===== src/rtl/alu_share_arbiter.sv =====
// Shares one combinational 32-bit ALU between NUM_REQ requesters using round-robin
// arbitration with an optional per-requester lock, and a single-entry response register.
module alu_share_arbiter #(
   parameter int NUM_REQ      = 4,
   parameter int LOCK_TIMEOUT = 16,
   parameter int IDW          = (NUM_REQ > 1) ? $clog2(NUM_REQ) : 1
) (
   input  logic                  clk,
   input  logic                  rst_n,
   input  logic [NUM_REQ-1:0]    req_valid,
   output logic [NUM_REQ-1:0]    req_ready,
   input  logic [NUM_REQ-1:0]    req_lock,
   input  logic [NUM_REQ*32-1:0] req_a,
   input  logic [NUM_REQ*32-1:0] req_b,
   input  logic [NUM_REQ*3-1:0]  req_ctrl,
   output logic [31:0]           alu_a,
   output logic [31:0]           alu_b,
   output logic [2:0]            alu_ctrl,
   input  logic [31:0]           alu_result,
   input  logic                  alu_zero,
   input  logic                  alu_carry,
   input  logic                  alu_overflow,
   input  logic                  alu_negative,
   output logic                  rsp_valid,
   input  logic                  rsp_ready,
   output logic [IDW-1:0]        rsp_id,
   output logic [31:0]           rsp_result,
   output logic [3:0]            rsp_flags
);

   localparam int LCW = (LOCK_TIMEOUT > 1) ? $clog2(LOCK_TIMEOUT + 1) : 1;

   typedef enum logic {ARB, LOCKED} state_t;

   state_t           r_state;
   logic [IDW-1:0]   r_owner;
   logic [IDW-1:0]   r_rrPtr;
   logic [LCW-1:0]   r_lockCnt;
   logic             r_rspValid;
   logic [IDW-1:0]   r_rspId;
   logic [31:0]      r_rspResult;
   logic [3:0]       r_rspFlags;

   logic [IDW-1:0]   w_grantIdx;
   logic             w_grantFound;
   logic             w_canAccept;
   logic             w_accept;

   function automatic logic [IDW-1:0] nextIdx(input logic [IDW-1:0] idx);
      return (int'(idx) == NUM_REQ - 1) ? '0 : idx + 1'b1;
   endfunction

   // While locked only the owner competes; otherwise search upward from the rr pointer.
   always_comb begin
      int searchIdx;
      w_grantIdx   = '0;
      w_grantFound = 1'b0;
      searchIdx    = 0;
      if (r_state == LOCKED) begin
         w_grantIdx   = r_owner;
         w_grantFound = req_valid[r_owner];
      end else begin
         for (int k = 0; k < NUM_REQ; k++) begin
            searchIdx = (int'(r_rrPtr) + k) % NUM_REQ;
            if (!w_grantFound && req_valid[searchIdx]) begin
               w_grantFound = 1'b1;
               w_grantIdx   = IDW'(searchIdx);
            end
         end
      end
   end

   assign w_canAccept = rst_n & (~r_rspValid | rsp_ready);
   assign w_accept    = w_canAccept & w_grantFound;

   assign req_ready = w_accept ? (NUM_REQ'(1) << w_grantIdx) : '0;
   assign alu_a     = w_accept ? req_a[32*w_grantIdx +: 32] : '0;
   assign alu_b     = w_accept ? req_b[32*w_grantIdx +: 32] : '0;
   assign alu_ctrl  = w_accept ? req_ctrl[3*w_grantIdx +: 3] : '0;

   always_ff @(posedge clk or negedge rst_n) begin
      if (!rst_n) begin
         r_rspValid  <= 1'b0;
         r_rspId     <= '0;
         r_rspResult <= '0;
         r_rspFlags  <= '0;
      end else if (w_accept) begin
         r_rspValid  <= 1'b1;
         r_rspId     <= w_grantIdx;
         r_rspResult <= alu_result;
         r_rspFlags  <= {alu_negative, alu_zero, alu_carry, alu_overflow};
      end else if (rsp_ready) begin
         r_rspValid  <= 1'b0;
      end
   end

   // Lock bookkeeping: the pointer only moves past an owner once its lock is released.
   always_ff @(posedge clk or negedge rst_n) begin
      if (!rst_n) begin
         r_state   <= ARB;
         r_owner   <= '0;
         r_rrPtr   <= '0;
         r_lockCnt <= '0;
      end else begin
         case (r_state)
            ARB: begin
               if (w_accept) begin
                  if (req_lock[w_grantIdx]) begin
                     r_state   <= LOCKED;
                     r_owner   <= w_grantIdx;
                     r_lockCnt <= '0;
                  end else begin
                     r_rrPtr <= nextIdx(w_grantIdx);
                  end
               end
            end
            LOCKED: begin
               if (w_accept && !req_lock[r_owner]) begin
                  r_state   <= ARB;
                  r_rrPtr   <= nextIdx(r_owner);
                  r_lockCnt <= '0;
               end else if (req_valid[r_owner]) begin
                  r_lockCnt <= '0;
               end else if (LOCK_TIMEOUT != 0) begin
                  if (r_lockCnt == LCW'(LOCK_TIMEOUT - 1)) begin
                     r_state   <= ARB;
                     r_rrPtr   <= nextIdx(r_owner);
                     r_lockCnt <= '0;
                  end else begin
                     r_lockCnt <= r_lockCnt + 1'b1;
                  end
               end
            end
         endcase
      end
   end

   assign rsp_valid  = r_rspValid;
   assign rsp_id     = r_rspId;
   assign rsp_result = r_rspResult;
   assign rsp_flags  = r_rspFlags;

endmodule


===== config.mk =====
export PLATFORM = ihp-sg13g2
export DESIGN_NAME = alu_share_arbiter
export DESIGN_NICKNAME = d
export VERILOG_FILES = /design/src/rtl/alu_share_arbiter.sv
export SDC_FILE = /design/constraint.sdc
export NUM_CORES = 1
export LEC_CHECK = 0
export BUFFER_PORTS_ARGS = -buffer_cell sg13g2_buf_2
export CAP_MARGIN = 15
export CORE_MARGIN = 25
export CORE_UTILIZATION = 44
export CTS_CLUSTER_DIAMETER = 60
export CTS_CLUSTER_SIZE = 8
export DETAILED_ROUTE_END_ITERATION = 16
export MAX_ROUTING_LAYER = Metal4
export PLACE_DENSITY = 0.88
export SYNTH_ARGS = -nofsm -noshare
export SYNTH_HDL_FRONTEND = slang
export SYNTH_SLANG_ARGS = --single-unit

===== constraint.sdc =====
create_clock -name clk -period 2.5 [get_ports clk]
set_input_delay 0.125 -clock clk [delete_from_list [all_inputs] [get_ports clk]]
set_output_delay 0.125 -clock clk [all_outputs]
set_load 0.01 [all_outputs]

==> impl_metrics.json, run 1 <==
{
  "status": "complete, no violations",
  "dr.first_iter.drc_count": 529,
  "fin_nets": 1114,
  "internal_power_mw": 4.27,
  "yosys.area.top_type_share_pct": 35.0,
  "timing.rr.start": "r_rrPtr[1]$_DFFE_PN0P_",
  "first_global_vias": 5361,
  "power.share.clock_pct": 5.0,
  "port_buffers": 424,
  "clock_path_buffers": 2,
  "drv_cap": 0,
  "num_antenna_cells": 0,
  "via_count": 5167,
  "synth_comb_area_leader": "multiplexers",
  "layout-drive-gt1-share_pct": 54.9,
  "nWellTaps": 0,
  "cells_after_synth": 342,
  "yosys.area_share.simple_pct": 13.9,
  "route.detailed.wl_per_inst_um": 46.6,
  "slew_violations": 0,
  "r2r.worst_path.cells": 9,
  "holdWs_ns": 0.0880,
  "routed_via_density": 6.43,
  "worst_slew_margin_rel_pct": 82.8,
  "critical_path_required_ns": 2.38,
  "tightestPinTransition_ns": 0.431,
  "fanout_violations": 0,
  "crit_fanout": 8,
  "critical_path.endpoint_type": "output pin",
  "rsz0062_at_grt": "no",
  "dieWidth_um": 182,
  "power_leakage_nw": 436,
  "clk_pin_slew_worst_paths_ns": 0.05,
  "cpMaxStageDelayCell": "mux4_1",
  "post_synth_num_cell_types": 26,
  "post_synth_xor_area_fraction_pct": 0.190,
  "r2r-end": "r_owner[0]$_DFFE_PN0P_",
  "synth_area_per_cell_um2": 22.3,
  "hold-path-cell-count": 2,
  "worstSetupStartpointType": "register",
  "die_area_mm2": 0.0330,
  "global_route_wire_length_before_repair_mm": 50.7,
  "yosysTopAreaCell": "mux4_1",
  "max_freq_ghz": 0.442,
  "row_count": 34,
  "post_cts_resize_count": 0,
  "vdd_ir_drop_max_v": 0.00617,
  "fin_crit_ns": 2.26,
  "cts_buffers": 9,
  "yosysWarningCount": 1,
  "drcViolationCount": 0,
  "crit_path_max_incr_delay_ns": 0.29,
  "synth_mux_area_share_pct": 45.5,
  "cts.repair_timing.setup_buffer_count": 0,
  "cts.sink_count": 49,
  "areaGrowthSynthToFinish_pct": 52.8,
  "post_synthesis_compound_gate_area_fraction_pct": 2.95,
  "setup_total_negative_slack_ns": 0,
  "insertion_delay_ns": 0.23,
  "nFillCells": 725,
  "synth-seq-area-share_pct": 31.5,
  "initial_core_util_pct": 45.3,
  "instances_no_fill": 804,
  "antenna_found_initial": 0,
  "grt_overflow_total": 0,
  "cellPowerDensity_mw_per_mm2": 533,
  "die_y_um": 182,
  "synth_fp_nets": 657,
  "report.power.total_mw": 6.20,
  "critical_path_buf_inv_count": 4,
  "cts.root.buffer_cell": "buf_4",
  "timing.hold.worst.class": "in2reg",
  "ctsHtreeMaxLevel": 3,
  "worst_path_dominant_cell_family": "simple AND/OR/NAND/NOR gates",
  "gpl.final_weighted_congestion": 0.976,
  "post_cts_hold_buffers": 0,
  "pin_count": 425,
  "min_delay_worst_endpoint": "rsp_result[12]$_DFFE_PN0P_",
  "fin_worst_skew_ns": 0.00759,
  "flip_flop_and_latch_count_after_synthesis": 49,
  "regToRegSetupSlack_ns": 0.62,
  "design.core.area_mm2": 0.0168,
  "critPathKind": "reg2out",
  "grt_max_degree": 9,
  "detail_route.wirelength_mm": 37.5,
  "comb_power_share_pct": 67.5,
  "grt_use_total_pct": 20.2,
  "multiInputGateArea_mm2": 0.00477,
  "final_min_period_over_clock_period_pct": 90.5,
  "min_from": "alu_result[12]",
  "postRouteAntennaNets": 0,
  "synth_area_leaders": "mux4_1 (35%), dfrbpq_1 (31%), mux2_1 (10%)",
  "tritoncts": "built",
  "critical-path-top-cell-by-count": "buf_2",
  "drt-pass1-iter-count": 5,
  "crit_path_cell_trace": "or2_2 -> a21oi_1 -> nor3_2 -> nor2_1 -> buf_8 -> buf_2 -> buf_2 -> mux4_1 -> nor2b_1 -> buf_2",
  "hold_viol_final": 0,
  "power.share.sequential_pct": 27.5,
  "timing.critical_path.arrival_ns": 2.14,
  "swShare_pct": 31.2,
  "sequential_cell_area_mm2": 0.00240,
  "placed_cells": 788,
  "post_dp_hpwl_mm": 34.2,
  "netSwitchingPower_mw": 1.94,
  "post_synth_instance_area_mm2": 0.00762,
  "report.final.setup_viol": 0
}
==> power by group through the flow <==
| stage | sequential [mW] | clock [mW] | combinational (mW) |
|---|---|---|---|
| global placement | 1.70 | 0 | 4.02 |
| floorplan | 1.75 | 0 | 3.00 |
| global route | 1.73 | 0.346 | 4.39 |
| CTS | 1.70 | 0.320 | 4.17 |
| detailed placement | 1.72 | 0 | 4.15 |
| finish | 1.70 | 0.312 | 4.19 |
==> Yosys cell counts (all sizes together) <==
cell type / instances
a21o: 4
a21oi: 9
a221oi: 2
and2: 3
and3: 1
buf: 34
dfrbpq: 49
inv: 6
mux2: 44
mux4: 70
nand2: 8
nand2b: 5
nand3b: 6
nand4: 1
nor2: 9
nor2b: 70
nor3: 8
nor4: 3
o21ai: 7
or2: 2
xnor2: 1
==> layer usage <==
layer / share of wire, % / track usage (%) / wire length (µm) / up-vias
Metal1: - / - / - / 2336
Metal3: 48 / 24.4 / 17900 / 300
Metal4: 6.8 / 1.64 / 2550 / 0
Metal5: 0 / - / 0 / -
Metal2: 45 / 33.4 / 17100 / 2531
==> final cells by class <==
| class | count | share of cell area, % |
|---|---|---|
| multi-input cells | 253 | 40.9 |
| clock inverters | 7 | 0.327 |
| repair buffers | 480 | 36.7 |
| flip-flops and latches | 49 | 20.6 |
| clock buffers | 9 | 1.12 |
| inverters | 6 | 0.280 |
==> cell usage in the layout (no fill, tap or decap), drive strengths merged, types with 3 or more instances in the layout <==
| master | count |
|---|---|
| nand2 | 8 |
| nand3b | 6 |
| a21oi | 9 |
| o21ai | 7 |
| nor4 | 3 |
| nand2b | 5 |
| a21o | 4 |
| and2 | 3 |
| nor2b | 70 |
| inv | 13 |
| mux4 | 70 |
| buf | 489 |
| mux2 | 44 |
| dfrbpq | 49 |
| nor2 | 9 |
| nor3 | 8 |
==> stage by stage <==
step	utilization (%)	area [µm²]	setup slack [ns]
global placement	68.2	11500	0.677
detailed placement	68.2	11500	0.505
finish	69.2	11600	0.236
floorplan	-	7620	1.03
global route	69.2	11600	0.0997
CTS	69.2	11600	0.236
==> logic make-up after synthesis <==
kind of cell | Yosys count
compound gates | 22
xor+xnor | 1
mux | 114
flops | 49
simple gates | 116
buf+inv | 40
==> how the worst max path moves through the flow <==
| stage | startpoint | end | slack, ns | depth (start not counted) |
|---|---|---|---|---|
| 2_1_floorplan | r_rrPtr[1]$_DFFE_PN0P_ | r_owner[1]$_DFFE_PN0P_ | 1.03 | 10 |
| 3_3_place_gp | r_rrPtr[1]$_DFFE_PN0P_ | alu_a[28] | 0.68 | 9 |
| 3_5_place_dp | r_rrPtr[1]$_DFFE_PN0P_ | alu_a[5] | 0.50 | 10 |
| 4_1_cts | r_rrPtr[1]$_DFFE_PN0P_ | alu_a[5] | 0.24 | 10 |
| 5_1_grt | r_rrPtr[1]$_DFFE_PN0P_ | alu_a[5] | 0.1 | 10 |
| 6_report | r_rrPtr[1]$_DFFE_PN0P_ | alu_a[5] | 0.24 | 10 |
==> sequential cells by signal, summed over array words and instances (netlist names) <==
| signal | flops |
|---|---|
| rsp_flags | 4 |
| rsp_result | 32 |
| rsp_id | 2 |
| r_state | 1 |
| r_rrPtr | 2 |
| r_lockCnt | 5 |
| r_owner | 2 |
| rsp_valid | 1 |
Power figures use the tool's default switching activity.
==> inputs of run 2 (changes only) <==
--- a/config.mk
+++ b/config.mk
@@ -12,3 +12,3 @@
 export CTS_CLUSTER_DIAMETER = 60
-export CTS_CLUSTER_SIZE = 8
+export CTS_CLUSTER_SIZE = 6
 export DETAILED_ROUTE_END_ITERATION = 16
==> constraint.sdc (replaced) <==
create_clock -name clk -period 2.5 [get_ports clk]
set_input_delay 0 -clock clk [delete_from_list [all_inputs] [get_ports clk]]
set_output_delay 0 -clock clk [all_outputs]
set_load 0.01 [all_outputs]
==> run 2 against run 1 <==
  * Clock power is 2% higher
  * Combinational power is 1% higher
  * Fmax is 1.2% higher
  * Setup slack better by 0.027 ns
  * Cell count is 4.7% higher
  * First-iteration DRC count is 34% higher
  * Critical path depth stayed put
  * Critical path type unchanged
  * Largest power group unchanged
  * Highest routed layer unchanged
==> impl_metrics.json, run 2 (same netlist as run 1, synthesis figures left out) <==
{
  "status": "complete, no violations",
  "largest_reg_flops": 32,
  "dr.first_iter.drc_count": 709,
  "drv_cap": 0,
  "num_antenna_cells": 0,
  "critPathKind": "reg2out",
  "clock_path_buffers": 2,
  "critical_path.endpoint_type": "output pin",
  "post_dp_hpwl_mm": 33.6,
  "r2r.worst_path.cells": 7,
  "die_y_um": 182,
  "global_route_wire_length_before_repair_mm": 52.7,
  "drcViolationCount": 0,
  "wl_metal2_mm": 18.0,
  "tritoncts": "built",
  "detailed_place.area_mm2": 0.0115,
  "clk_pin_slew_worst_paths_ns": 0.05,
  "internal_power_mw": 4.33,
  "via_count": 5401,
  "ctsHtreeMaxLevel": 3,
  "hold_viol_final": 0,
  "cts.root.buffer_cell": "buf_4",
  "die_area_mm2": 0.0330,
  "first_global_vias": 5506,
  "detail_route.wirelength_mm": 38.7,
  "rsz0062_at_grt": "no",
  "pin_count": 425,
  "row_count": 34,
  "nWellTaps": 0,
  "final_min_period_over_clock_period_pct": 89.5,
  "fin_worst_skew_ns": 0.00745,
  "areaGrowthSynthToFinish_pct": 61.7,
  "route.detailed.wl_per_inst_um": 46.0,
  "metal3WireLength_mm": 18.1,
  "initial_core_util_pct": 45.3,
  "postRouteAntennaNets": 0,
  "report.final.setup_viol": 0,
  "stdcell_area_mm2": 0.0123,
  "layout.cells.most_common": "buf_2",
  "cellPowerDensity_mw_per_mm2": 510,
  "cts.sink_count": 49,
  "layout-drive-gt1-share_pct": 53.1,
  "power_leakage_nw": 411,
  "crit_fanout": 8,
  "max_freq_ghz": 0.447,
  "antenna_found_initial": 0,
  "slew_violations": 0,
  "setup_total_negative_slack_ns": 0,
  "comb_power_share_pct": 67.6,
  "grt_use_total_pct": 21.0,
  "netSwitchingPower_mw": 1.95,
  "post_cts_hold_buffers": 38,
  "swShare_pct": 31.1,
  "detailroute.wirelength.metal4_mm": 2.65,
  "post_cts_resize_count": 0,
  "cts.repair_timing.setup_buffer_count": 0,
  "final_core_utilization_pct": 73.2,
  "grt_max_degree": 9,
  "grt_overflow_total": 0,
  "insertion_delay_ns": 0.24,
  "most-common-layout-cells": "buf_2 (429), mux4_1 (70), nor2b_1 (70)",
  "dieWidth_um": 182,
  "fin_nets": 1152,
  "timing.critical_path.arrival_ns": 2.24,
  "timing.hold.worst.class": "in2reg",
  "design.core.area_mm2": 0.0168,
  "cts_buffers": 9,
  "routed_via_density": 6.41,
  "power.share.sequential_pct": 27.3,
  "drt-pass1-iter-count": 4,
  "critical_path_required_ns": 2.50,
  "fin_crit_ns": 2.24,
  "gpl.final_weighted_congestion": 0.957,
  "worstSetupStartpointType": "register",
  "tightestPinTransition_ns": 0.485,
  "power.share.clock_pct": 5.1,
  "vdd_ir_drop_max_v": 0.00619,
  "hold-path-cell-count": 4,
  "port_buffers": 424,
  "fanout_violations": 0,
  "worst_slew_margin_rel_pct": 80.6
}
## run 2: worst paths after layout
check | start | end | slack (ns)
max reg2reg | r_rrPtr[1]$_DFFE_PN0P_ | r_owner[1]$_DFFE_PN0P_ | 0.77
min reg2reg | r_lockCnt[4]$_DFFE_PN0P_ | r_lockCnt[4]$_DFFE_PN0P_ | 0.29
min in group asynchronous | rst_n | r_rrPtr[1]$_DFFE_PN0P_ | 0.35
max in group asynchronous | rst_n | rsp_result[27]$_DFFE_PN0P_ | 1.49
min | req_lock[2] | r_owner[0]$_DFFE_PN0P_ | 0.11
max | r_rrPtr[1]$_DFFE_PN0P_ | alu_a[23] | 0.26
## run 2: area by class of cell
cell class	count	area (µm²)
clock buffer	9	131
clock inverter	7	38.1
fill	675	4520
multi-input combinational	253	4770
sequential	49	2400
timing repair buffer	518	4950
inverter	6	32.7
## run 2: power by group through the flow
stage                     clock network [mW]  registers [mW]  logic, mW
after global placement                     0            1.70       4.04
after detailed placement                   0            1.72       4.15
after floorplan                            0            1.75       3.00
final                                  0.319            1.72       4.24
after global routing                   0.354            1.75       4.45
after CTS                              0.321            1.71       4.20
## run 2: per-layer routing
layer	vias up	part of all wire (%)	GRT usage, %
Metal1	2413	-	-
Metal3	298	47	24.6
Metal2	2690	47	36.1
Metal4	0	6.8	1.29
Metal5	-	0	-
## run 2: per-stage QoR
step / setup slack (ns) / hold WS, ns / instances / total power [mW]
floorplan: 1.03 / 0.0970 / 342 / 4.74
global placement: 0.679 / 0.192 / 788 / 5.74
detailed placement: 0.568 / 0.194 / 788 / 5.87
CTS: 0.288 / 0.109 / 842 / 6.23
global route: 0.0660 / 0.122 / 842 / 6.54
finish: 0.264 / 0.111 / 842 / 6.28
## run 2: critical path: stages, from the launching register on
cell and delay [ns]:
dfrbpq_1 0.26, or2_2 0.13, o21ai_1 0.05, a221oi_1 0.27, a21oi_1 0.24, buf_1 0.18
buf_1 0.18, buf_1 0.22, mux4_1 0.18, nor2b_1 0.15, buf_2 0.12
